===== src/rtl/instr_fetch_ctrl.sv =====
// rtl/instr_fetch_ctrl.sv - instruction fetch sequencer: owns pc, drives code-memory address,
// captures words into a valid/ready output register, stops on halt word or out-of-range pc
module instr_fetch_ctrl #(
  parameter int                ADDR_W    = 32,
  parameter int                MEM_DEPTH = 256,
  parameter logic [ADDR_W-1:0] RESET_PC  = '0,
  parameter logic [31:0]       HALT_WORD = 32'hFFFF_FFFF
) (
  input  logic              clk,
  input  logic              reset,
  input  logic              start,
  output logic [ADDR_W-1:0] pc_o,
  input  logic [31:0]       instr_i,
  output logic              out_valid,
  input  logic              out_ready,
  output logic [31:0]       out_instr,
  output logic [ADDR_W-1:0] out_pc,
  input  logic              redirect_valid,
  input  logic [ADDR_W-1:0] redirect_pc,
  output logic              halted,
  output logic              fault,
  output logic [31:0]       fetch_count
);

  typedef enum logic [1:0] {
    IDLE  = 2'd0,
    FETCH = 2'd1,
    HALT  = 2'd2
  } state_t;

  localparam logic [ADDR_W-1:0] PC_LIMIT = ADDR_W'(MEM_DEPTH);

  state_t state;

  logic handshake;
  logic slot_free;
  logic pc_out_of_range;
  logic is_halt_word;

  assign handshake       = out_valid && out_ready;
  assign slot_free       = !out_valid || out_ready;
  assign pc_out_of_range = (pc_o >= PC_LIMIT);
  assign is_halt_word    = (instr_i == HALT_WORD);

  always_ff @(posedge clk or posedge reset) begin
    if (reset) begin
      state       <= IDLE;
      pc_o        <= RESET_PC;
      out_valid   <= 1'b0;
      out_instr   <= 32'd0;
      out_pc      <= '0;
      halted      <= 1'b0;
      fault       <= 1'b0;
      fetch_count <= 32'd0;
    end else begin
      // Delivery counting is independent of state so late consumption in HALT still counts.
      if (handshake && (fetch_count != 32'hFFFF_FFFF)) begin
        fetch_count <= fetch_count + 32'd1;
      end

      case (state)
        IDLE: begin
          if (redirect_valid) begin
            pc_o <= redirect_pc;
          end
          if (start) begin
            state <= FETCH;
          end
        end

        FETCH: begin
          if (redirect_valid) begin
            pc_o      <= redirect_pc;
            out_valid <= 1'b0;
          end else if (pc_out_of_range) begin
            fault  <= 1'b1;
            halted <= 1'b1;
            state  <= HALT;
            if (handshake) begin
              out_valid <= 1'b0;
            end
          end else if (slot_free && is_halt_word) begin
            // pc stays on the halt word; an unconsumed held word remains presented
            halted <= 1'b1;
            state  <= HALT;
            if (handshake) begin
              out_valid <= 1'b0;
            end
          end else if (slot_free) begin
            out_instr <= instr_i;
            out_pc    <= pc_o;
            out_valid <= 1'b1;
            pc_o      <= pc_o + 1'b1;
          end
        end

        HALT: begin
          if (redirect_valid && !fault) begin
            halted    <= 1'b0;
            pc_o      <= redirect_pc;
            out_valid <= 1'b0;
            state     <= FETCH;
          end else if (handshake) begin
            out_valid <= 1'b0;
          end
        end

        default: begin
          state <= IDLE;
        end
      endcase
    end
  end

endmodule

===== config.mk =====
export PLATFORM = ihp-sg13g2
export DESIGN_NAME = instr_fetch_ctrl
export DESIGN_NICKNAME = d
export VERILOG_FILES = /design/src/rtl/instr_fetch_ctrl.sv
export SDC_FILE = /design/constraint.sdc
export NUM_CORES = 1
export LEC_CHECK = 0
export ABC_AREA = 1
export BUFFER_PORTS_ARGS = -buffer_cell sg13g2_buf_4
export CAP_MARGIN = 30
export CORE_UTILIZATION = 56
export CTS_CLUSTER_SIZE = 6
export DETAILED_ROUTE_END_ITERATION = 16
export GPL_TIMING_DRIVEN = 0
export HOLD_SLACK_MARGIN = 0.1
export PLACE_DENSITY = 0.87
export SLEW_MARGIN = 10
export SYNTH_ARGS = -nofsm -noshare
export SYNTH_HDL_FRONTEND = slang
export SYNTH_SLANG_ARGS = --single-unit
export TNS_END_PERCENT = 50

===== constraint.sdc =====
create_clock -name clk -period 4 [get_ports clk]
set_input_delay 0.2 -clock clk [delete_from_list [all_inputs] [get_ports clk]]
set_output_delay 0.2 -clock clk [all_outputs]
set_load 0.02 [all_outputs]

Yosys cells after proc, flatten, opt, wreduce, memory -nomap -nowiden
Cells that the tools add are included.
Word-level totals
  flip-flop bits (word level): 133
  input bits: 69
  word-level logic and storage cells: 68
Operators by class
  add/sub/neg operators: 2
  magnitude comparators: 1
  equality and inequality tests: 13
  muxes and demuxes: 25
  bitwise logic cells: 3
  reduce and logical (&&, ||, !) cells: 16
Operator list (count)
  $mux W32: 6
  $pmux W32 S3: 1
  $add A32 B1 Y32 const B: 2
  $eq A32 B32 Y1 const B: 1
  $ge A32 B9 Y1 const B: 1
  $ne A32 B32 Y1 const B: 1
  $ne A3 B3 Y1 const B: 4
  $mux W1: 10
  $mux W2: 5
  $ne A2 B2 Y1 const B: 4
  $reduce_and A4 Y1: 2
  $pmux W2 S3: 1
  $reduce_and A6 Y1: 1
  $ne A5 B5 Y1 const B: 1
  $reduce_and A5 Y1: 1
  $logic_and A1 B1 Y1: 4
  $pmux W1 S2: 2
  $not A1 Y1: 3
  $reduce_and A3 Y1: 1
  $reduce_bool A3 Y1: 1
  $eq A2 B1 Y1 const B: 1
  $eq A2 B2 Y1 const B: 1
  $logic_not A1 Y1: 2
  $logic_not A2 Y1: 1
  3 further kinds: 3

Longest topological paths before layout
Gate-level depths: netlist (run 1).
  word-level depth: 7
  depth in mapped cells: 21

Worst setup path before layout (run 1)
OpenSTA, ideal clock, no wires.
  path kind: register to register
  start point: reg pc_o[0]
  end point: reg pc_o[31]
  library setup time: 0.118 ns
  data arrival time: 2.130 ns
  slack: 1.751 ns
  stages on the path, launching flop included: 18
  path buffers: 0
  clock period less this slack: 2.249 ns
  cells stage by stage: dfrbpq_1 nand2_2 nor3_2 nand4_1 nor3_2 nand4_1 nor3_2 nand4_1 nor3_2 nand3_1 nor3_2 nand3_1 nor3_2 nand2_1 nand2_1 nand3_1 nand2_1 nand2_2
Between the ends
  longest elaborated chain between the ends: 6
Ends and longest elaborated chain
  start, declared: line 12  | output logic [ADDR_W-1:0] pc_o,
  start signal, assigned: line 64  | pc_o <= redirect_pc;
  start signal, assigned: line 73  | pc_o <= redirect_pc;
  start signal, assigned: line 93  | pc_o <= pc_o + 1'b1;
  $add A32 B1 Y32: line 93
  $mux W32: line 89  | end else if (slot_free) begin
  $mux W32: line 82  | end else if (slot_free && is_halt_word) begin
  $mux W32: line 75  | end else if (pc_out_of_range) begin
  $mux W32: line 72  | if (redirect_valid) begin
  $pmux W32 S3: line 61  | case (state)
Several ways; a longest one is shown, not always the timed one. The select of a mux whose other input is x is not followed.
A chain may end at the register's enable or synchronous reset.

Final worst setup path (run 1)
  start point: reg fetch_count[1]
  end point: reg fetch_count[21]
Between the ends
  longest elaborated chain between the ends: 2
Ends and longest elaborated chain
  start, declared: line 22  | output logic [31:0] fetch_count
  start signal, assigned: line 58  | fetch_count <= fetch_count + 32'd1;
  branches (longest 2 deep; another with $add A32 B1 Y32)
Several ways; the timed one is not identified.

==> summary.md, run 1 <==
| Metric | Value |
|---|---|
| Gr usage total | 13.55% |
| Post-cts resize count | 0 |
| Worst-case vdd ir drop | 3.018 mV |
| Detail Route Antenna Nets | 0 |
| Metal3 wire len | approximately 12000 um |
| Num CTS Buffers | ~50 |
| Worst-path clk slew | about 0.020 ns |
| Cell count after synthesis | 609 |
| Failing checks | max-fanout violations |
| TritonCTS Sinks | between 100 and 150 |
| Leak pwr | 347.5 nW |
| Worst setup path class | reg2reg |
| WL Metal2 | 16080 um |
| Tap cell count | 0 |
| Initial antenna violation count | 0 |
| IO buf count | about 200 |
| Die height | approximately 170 um |
| Synth top area share | 59.83% |
| Slowest cell delay on critical path | approximately 0.23 ns |
| CTS max path bufs | 3 |
| Postcts setup bufs | 0 |
| Final instance area | ~16000 um2 |
| FF+latch count, synth | ~130 |
| Vias in the first global route | roughly 6000 |
| Max-slew headroom | between 80% and 90% |
| CP required | ~4.2 ns |
| Largest net degree at the start of global routing | 17 |
| Final Power | 4.712 mW |
| Detailed Place HPWL | 20530 um |
| # DRC | 0 |
| Area Overhead vs Synth | 51.25% |
| Largest cells by area after synthesis | dfrbpq_1, o21ai_1, a21oi_1 |
| Worst Tran Pin Value | around 0.36 ns |
| Max-Cap Viols | 0 |
| Metal4 Wirelength | between 2000 and 2500 um |
| Avg Cell Area, Syn | between 15 and 20 um2 |
| Die width | approximately 170 um |
| Net Sw Frac | a little under a quarter |
| Multi-input gate area | around 3700 um2 |
| Later-pin clock latency in the skew report | 0.36 ns |
| Final setup TNS | 0 ns |
| Wirelength per Cell | 31.56 um |
| Gr ovfl total | 0 |
| Commonest cells after routing, fill and taps aside | buf_4, dfrbpq_1, inv_1 |
| Clock skew | 0.007271 ns |
| PD cells | around 290 nW/um2 |
| Inst Count DP | approximately 850 |
| Synth area leader | dfrbpq_1 |
| Clk pwr share | a little over a third |
| Startpoint type of the worst setup path | flip-flop |
| Post-DP Area | between 10000 and 15000 um2 |
| CP arrival | 3.31 ns |
| Sw Pwr | about 1.1 mW |
| Share of layout cells above drive strength 1 | between 20 and 30% |
| Clk root buf | buf_8 |
| Hold Fails Final Rpt | 0 |
| CP top delay family | simple AND/OR/NAND/NOR gates |
| RSZ-0062 raised after global routing | no |
| Final Setup Violations | 0 |
| Synthesis Warnings | 1 |
| Fin Hold WS | 0.1101 ns |
| Combinational Power Share | 18.6% |
| Worst hold path type | in2reg |
| Sequential area share after synthesis | between 50% and 60% |
| Starting Density | about 58% |
| Core Rows | 36 |
| Pint | approximately 3.6 mW |
| Finished Core Util | between 80% and 90% |
| Post-Syn Area | 10890 um2 |
| CTS tree | built |
| DIE AREA | 30430 um2 |
| Netlist cell types | 26 |
| Fin nets | a little over 1000 |
| Maximum clock frequency | 324.3 MHz |
| Most Frequent Cell on Critical Path | nand3_1 |
| Routability Congestion | approximately 0.6 |
| First-pass GRT wire length | 46040 um |
| PnR worst setup slack | just over 0.9 ns |
| DR pass1 iterations | 8 |
| CP cell instances | nand3_1, nor2b_1, nand2_1, nor2_1, nand2_1, nor3_1, nand3_1, nor3_2, nand3_1, nor3_2, nand3_1, nor3_1, nand2_1, nor3_2, nand4_1, nand2_2, buf_8, buf_1, nor2b_1, xor2_1 |
| Slowest CP cell | dfrbpq_1 |
| Mapped Nets | around 680 |
| Inserted Diodes | 0 |
| CTS H-tree lvls | 5 |
| Post-Layout Cell Count | 957 |
| Crit-path max FO | 8 |
| Max-slew violations | 0 |
| Routed wire length | around 30000 um |
| Flop pwr share | a little under half |
| Sequential cell area | 6516 um2 |
| Status | complete, but fails checks |
| Final period utilization | between 70% and 80% |
| Most common cell after layout, fill and taps aside | buf_4 |
| I/O Pins | 200 |
| Worst Path Buf+Inv | 2 |
| Pre-CTS setup slack | around 1.2 ns |
| Fin crit period | between 3 and 4 ns |
| Initial DRC count | around 420 |
| DR vias | a little under 6000 |
| Via density | ~6.2 |
| Worst setup EP type | flip-flop |
| Layout fillers | 508 |
| Core ar. | roughly 19000 um2 |
| Max-fanout violation count | 1 |
[synthesized netlist by cell type]
library cell	number
nand4_1	13
nor2b_1	37
inv_2	4
and3_1	3
xnor2_1	16
buf_1	16
a22oi_1	6
a21oi_1	53
inv_4	1
mux2_1	21
nand2_2	3
xor2_1	4
inv_1	78
dfrbpq_1	133
buf_8	4
nand3_1	14
nor2_1	35
and2_1	1
nand2_1	58
nor3_1	11
o21ai_1	61
nor3_2	9
nand2b_1	6
nor4_1	8
a21o_1	12
buf_4	2
[power groups by stage]
stage	registers, mW	logic, mW	clock network (mW)
after global placement	2.17	0.750	0
after detailed placement	2.16	0.801	0
final	2.16	0.874	1.68
after global routing	2.17	0.939	1.75
after floorplan	2.22	0.354	0
after CTS	2.15	0.842	1.67
[metal layers]
| metal | track usage (%) | up-vias | part of all wire, % |
|---|---|---|---|
| Metal1 | - | 2826 | - |
| Metal2 | 37.21 | 2765 | 53 |
| Metal3 | 18.05 | 341 | 38 |
| Metal4 | 1.428 | 4 | 8.2 |
| Metal5 | 0 | - | 0.030 |
[cell families (layout without fill, tap and decap cells)]
| family | Yosys count | after routing | synth area share (%) |
|---|---|---|---|
| buf+inv | 105 | 453 | 6.465 |
| compound gates | 132 | 132 | 11.49 |
| xor+xnor | 20 | 20 | 2.666 |
| mux | 21 | 21 | 3.499 |
| flops | 133 | 133 | 59.83 |
| simple gates | 198 | 198 | 16.04 |
[worst paths after layout]
kind,slack (ns),cells after the start,endpoint,start
min reg2reg,0.27,1,out_pc[22],out_pc[22]
min in group asynchronous,0.35,4,out_pc[4],reset
max,0.92,20,fetch_count[21],fetch_count[1]
max reg2reg,0.92,20,fetch_count[21],fetch_count[1]
max in group asynchronous,2.93,6,out_instr[9],reset
min,0.11,5,pc_o[3],redirect_pc[3]
[area by class of cell]
| type | instances | area share [%] |
|---|---|---|
| Buffer | 22 | 1.454 |
| Clock buffer | 49 | 9.132 |
| Clock inverter | 5 | 0.1652 |
| Inverter | 83 | 2.820 |
| Multi-Input combinational cell | 371 | 22.28 |
| Sequential cell | 133 | 39.56 |
| Timing Repair Buffer | 294 | 24.59 |
[tightest hold or removal path: cells and delay by family]
family / cells / cell delay (ns)
buffers and inverters: 1 / 0.07
AOI/OAI and AO/OA: 2 / 0.07
and+or+nand+nor: 2 / 0.07
[state kept, by name, summed over array words and instances (netlist names)]
name         cells
fetch_count     32
pc_o            32
out_valid        1
fault            1
halted           1
out_pc          32
out_instr       32
state            2
[repair_timing]
item,CTS,global route
endpoints found under the setup margin,0,0
hold buffers,52,0
hold endpoints to repair,52,0
No activity file was read; power rests on OpenSTA's default activity.
==> run 2, diff against run 1 <==
- CORE_UTILIZATION: 56 -> 47
- PLACE_DENSITY: 0.87 -> 0.78
- clock period: 4 -> 2.5 ns (I/O delays scaled with it)
==> summary.md, run 2 (same netlist as run 1, synthesis figures left out) <==
| Metric | Value |
|---|---|
| Busiest grt layer | Metal2 |
| DIE AREA | approximately 35000 um2 |
| Routability Congestion | approximately 0.57 |
| Failing checks | max-fanout violations, negative setup slack |
| Inserted Diodes | 0 |
| IO buf count | 199 |
| Crit-path max FO | 4 |
| Detail Route Antenna Nets | 0 |
| First-pass GRT wire length | around 45000 um |
| Die width | approximately 190 um |
| Hold Fails Final Rpt | 0 |
| DR vias | about 6000 |
| DR pass1 iterations | 4 |
| Worst setup path class | reg2reg |
| Worst setup EP type | flip-flop |
| Final Setup Violations | 12 |
| Tap cell count | 0 |
| Routing usage on Metal4 | 0.2647% |
| Worst-case vdd ir drop | ~11 mV |
| Final Power | 7.578 mW |
| PnR worst setup slack | -0.06953 ns |
| # DRC | 0 |
| Core ar. | 22360 um2 |
| Status | complete, but fails checks |
| TritonCTS Sinks | 133 |
| Pre-CTS setup slack | -0.2741 ns |
| Maximum clock frequency | about 400 MHz |
| Vias in the first global route | between 6000 and 7000 |
| CTS tree | built |
| Final setup TNS | -0.3570 ns |
| Max-Cap Viols | 0 |
| Commonest cells after routing, fill and taps aside | buf_4, dfrbpq_1, buf_1 |
| Initial DRC count | 366 |
| CTS max path bufs | 3 |
| Most common cell after layout, fill and taps aside | buf_4 |
| Max-slew violations | 0 |
| Metal3 Track Usage GR | 16.49% |
| Area Overhead vs Synth | 60.03% |
| Leak pwr | between 500 and 600 nW |
| Clk root buf | buf_8 |
| Share of layout cells above drive strength 1 | between 30 and 40% |
| Num CTS Buffers | just under 50 |
| Largest net degree at the start of global routing | 17 |
| Max-slew headroom | between 80% and 90% |
| Fin nets | around 1100 |
| I/O Pins | 200 |
| Worst-path clk slew | 0.03 ns |
| Die height | 187.2 um |
| Startpoint type of the worst setup path | flip-flop |
| Fin crit period | 2.570 ns |
| PD cells | ~430 nW/um2 |
| Later-pin clock latency in the skew report | about 0.36 ns |
| CTS H-tree lvls | 5 |
| CP arrival | ~2.8 ns |
| Final period utilization | 102.8% |
| Worst Tran Pin Value | between 0.2 and 0.3 ns |
| Routed wire length | about 31000 um |
| Wirelength per Cell | slightly above 30 um |
| Via density | approximately 6.0 |
| Max-fanout violation count | 1 |
| Worst hold path type | reg2reg |
| Core Rows | 39 |
| RSZ-0062 raised after global routing | yes |
| Detailed Place HPWL | just over 20000 um |
| Initial antenna violation count | 0 |
| Clock skew | slightly above 0.008 ns |
| Starting Density | about half |
| Gr usage total | 11.23% |
| Gr ovfl total | 0 |
| GRT Metal2 Usage | between 20% and 30% |
| CP required | 2.74 ns |
run 2: cell types whose count changed in the layout (fill, tap and decap cells not counted), sizes merged:
| cell | previous run | this run |
|---|---|---|
| dlygate4sd3 | 52 | 68 |
| buf | 313 | 372 |
run 2: worst paths after layout:
path | start | end | slack, ns | cells after the start
hold / removal | out_pc[22] | out_pc[22] | 0.27 | 1
setup / recovery | fetch_count[0] | fetch_count[28] | -0.07 | 21
max in group asynchronous | reset | out_pc[13] | 1.59 | 6
min in group asynchronous | reset | out_pc[26] | 0.33 | 4
hold reg to reg | out_pc[22] | out_pc[22] | 0.27 | 1
setup reg to reg | fetch_count[0] | fetch_count[28] | -0.07 | 21
run 2: final cells by class:
cell class / instances / area [um2]
flip-flops and latches: 133 / 6526
fillers: 813 / 4933
repair buffers: 369 / 4848
multi-input cells: 371 / 3807
clock buffers: 49 / 1504
inverters: 83 / 466.3
plain buffers: 22 / 248.6
clock inverters: 5 / 27.22
run 2: worst max-delay path, cell delays in order (launching register included):
cell	delay, ns
dfrbpq_2	0.20
nand3_1	0.12
nor2b_2	0.10
nand2_2	0.09
nor2_2	0.10
nand2_2	0.09
nor3_2	0.13
nand3_1	0.13
nor3_2	0.11
nand3_1	0.12
nor3_2	0.14
nand3_1	0.15
nor3_2	0.12
nand2_2	0.08
nor3_2	0.14
nand4_1	0.14
nand2_2	0.11
buf_1	0.11
buf_2	0.10
nor2b_2	0.05
a21oi_1	0.08
nor2_1	0.05
run 2: power breakdown:
part           internal, mW  switching (mW)
Combinational         0.639           0.797
Sequential             3.25           0.202
Clock                  1.90           0.790
Total                  5.79            1.79
run 2: per-stage QoR:
step           std cells  instance area [um2]  hold slack (ns)  util [%]
2_1_floorplan        609                10890           0.2416         -
3_3_place_gp         808                13780           0.2687     61.63
3_5_place_dp         852                14100           0.2697     63.06
4_1_cts              983                16870           0.2781     75.45
5_1_grt             1032                17430           0.2850     77.94
6_report            1032                17430           0.2743     77.94
run 2: what timing repair did:
| action | CTS | global route |
|---|---|---|
| setup buffers | 9 | 50 |
| setup endpoints to repair | 44 | 43 |
| hold buffers | 68 | 0 |
| gates resized for setup | 14 | 38 |
| pin swaps | 10 | 27 |
| hold endpoints to repair | 67 | 0 |
run 2: per-layer routing:
layer	wire, um	share of wire (%)	vias up
Metal1	-	-	2972
Metal2	17000	54	2947
Metal3	12890	41	246
Metal4	1536	4.9	2
Metal5	19	0.060	-
==> run 3, diff against run 2 <==
- TNS_END_PERCENT: 50 -> 30
==> summary.md, run 3 (same netlist as run 1, synthesis figures left out) <==
| Metric | Value |
|---|---|
| Status | complete, but fails checks |
| Failing checks | max-fanout violations, negative setup slack |
| Die width | about 190 um |
| Area Overhead vs Synth | 59.90% |
| Worst-path clk slew | approximately 0.030 ns |
| DIE AREA | around 35000 um2 |
| Via density | a little under 6 |
| I/O Pins | 200 |
| Vias in the first global route | around 6000 |
| CTS H-tree lvls | 5 |
| Die height | 187.2 um |
| Detail Route Antenna Nets | 0 |
| CTS max path bufs | 3 |
| Wirelength per Cell | about 31 um |
| Pre-CTS setup slack | -0.2741 ns |
| Fin crit period | around 2.6 ns |
| Worst Path Buf+Inv | 2 |
| DR pass1 iterations | 4 |
| Routed wire length | approximately 32000 um |
| Detailed Place HPWL | 20750 um |
| Gr ovfl total | 0 |
| Slowest cell delay on critical path | about 0.2 ns |
| Worst-case vdd ir drop | between 5 and 6 mV |
| Final period utilization | 102.8% |
| PnR worst setup slack | -0.06907 ns |
| CTS tree | built |
| Most Frequent Cell on Critical Path | nor3_2 |
| # DRC | 0 |
| Initial DRC count | ~420 |
| Maximum clock frequency | between 300 and 400 MHz |
| Gr usage total | between 10% and 20% |
| Max-Cap Viols | 0 |
| TritonCTS Sinks | roughly 130 |
| CP arrival | 2.81 ns |
| Largest net degree at the start of global routing | 17 |
| Clock skew | just over 0.008 ns |
| FF-to-FF path depth | 21 |
| Final Setup Violations | 11 |
| Post-DP Area | 14100 um2 |
| First-pass GRT wire length | 45320 um |
| Core ar. | ~22000 um2 |
| Crit-path max FO | 4 |
| Num CTS Buffers | 49 |
| Hold Fails Final Rpt | 0 |
| Sequential cell area | roughly 6500 um2 |
| Commonest cells after routing, fill and taps aside | buf_4, dfrbpq_1, buf_1 |
| Fin nets | 1098 |
| CP cell instances | nand3_1, nor2b_2, nand2_2, nor2_2, nand2_2, nor3_2, nand3_1, nor3_2, nand3_1, nor3_2, nand3_1, nor3_2, nand2_2, nor3_2, nand4_1, nand2_2, buf_1, buf_2, nor2b_2, a21oi_1, nor2_1 |
| Worst hold path type | reg2reg |
| Core Rows | 39 |
| Slowest CP cell | dfrbpq_2 |
| Max-slew headroom | 88.56% |
| Clk root buf | buf_8 |
| PD cells | about 440 nW/um2 |
| Startpoint type of the worst setup path | flip-flop |
| GRT Metal2 Usage | between 20% and 30% |
| IO buf count | ~200 |
| Metal3 Track Usage GR | 16.49% |
| DR vias | roughly 6100 |
| RSZ-0062 raised after global routing | yes |
| Hold depth | 1 |
| Max-fanout violation count | 1 |
| Final instance area | around 17000 um2 |
| Later-pin clock latency in the skew report | between 0.3 and 0.4 ns |
| Starting Density | 48.70% |
| Worst setup path class | reg2reg |
| Layout fillers | between 800 and 900 |
| Inserted Diodes | 0 |
| Most common cell after layout, fill and taps aside | buf_4 |
| Share of layout cells above drive strength 1 | a little under a third |
| Multi-input gate area | approximately 3800 um2 |
| Worst setup EP type | flip-flop |
| Routability Congestion | approximately 0.57 |
| Leak pwr | approximately 500 nW |
| Initial antenna violation count | 0 |
| Worst Tran Pin Value | ~0.29 ns |
| Busiest grt layer | Metal2 |
| Crit path depth | 21 |
| Finished Core Util | 77.87% |
| Tap cell count | 0 |
| CP top delay family | simple AND/OR/NAND/NOR gates |
| Max-slew violations | 0 |
| Routing usage on Metal4 | less than 1% |
| CP required | between 2 and 3 ns |
-- run 3: cell types whose count changed in the layout (fill, tap and decap cells not counted) --
cell,previous run,this run
nor3_2,13,12
nor2_1,29,31
nor3_1,7,8
nor2_2,6,4
-- run 3: worst paths after layout --
kind                                     start         endpoint  slack [ns]
max in group asynchronous                reset   fetch_count[6]        1.59
min in group asynchronous                reset       out_pc[26]        0.32
worst min-delay path                out_pc[19]       out_pc[19]        0.27
worst min register to register      out_pc[19]       out_pc[19]        0.27
worst max register to register  fetch_count[0]  fetch_count[28]       -0.07
worst max-delay path            fetch_count[0]  fetch_count[28]       -0.07
-- run 3: where the power goes --
part	internal, mW	switching [mW]	total [mW]
clock	1.90	0.798	2.70
combinational	0.639	0.798	1.44
sequential	3.25	0.201	3.45
-- run 3: what timing repair did --
item / CTS / global route
endpoints found under the hold margin: 67 / 0
pin swaps: 10 / 25
hold buffers: 68 / 0
setup buffers: 9 / 50
gates resized for setup: 14 / 35
endpoints found under the setup margin: 44 / 43
-- run 3: area by class of cell --
| cell class | instances | share of cell area (%) |
|---|---|---|
| buffer | 22 | 1.428 |
| clock buffer | 49 | 8.638 |
| clock inverter | 5 | 0.1563 |
| inverter | 83 | 2.678 |
| multi-input combinational | 371 | 21.78 |
| sequential | 133 | 37.48 |
| timing repair buffer | 369 | 27.84 |
-- run 3: through the flow --
step / setup TNS, ns / cells / total power, mW / hold slack (ns)
after floorplan: 0 / 609 / 4.108 / 0.2416
after global placement: -0.1929 / 808 / 4.669 / 0.2687
after detailed placement: -5.607 / 852 / 4.753 / 0.2697
after CTS: -0.09185 / 983 / 7.507 / 0.2781
after global routing: -5.992 / 1032 / 7.830 / 0.2850
final: -0.2780 / 1032 / 7.587 / 0.2742
-- run 3: routing by layer --
layer,up-vias,wire length [um]
Metal1,2975,-
Metal2,2925,17510
Metal3,243,12900
Metal4,6,1319
Metal5,-,32
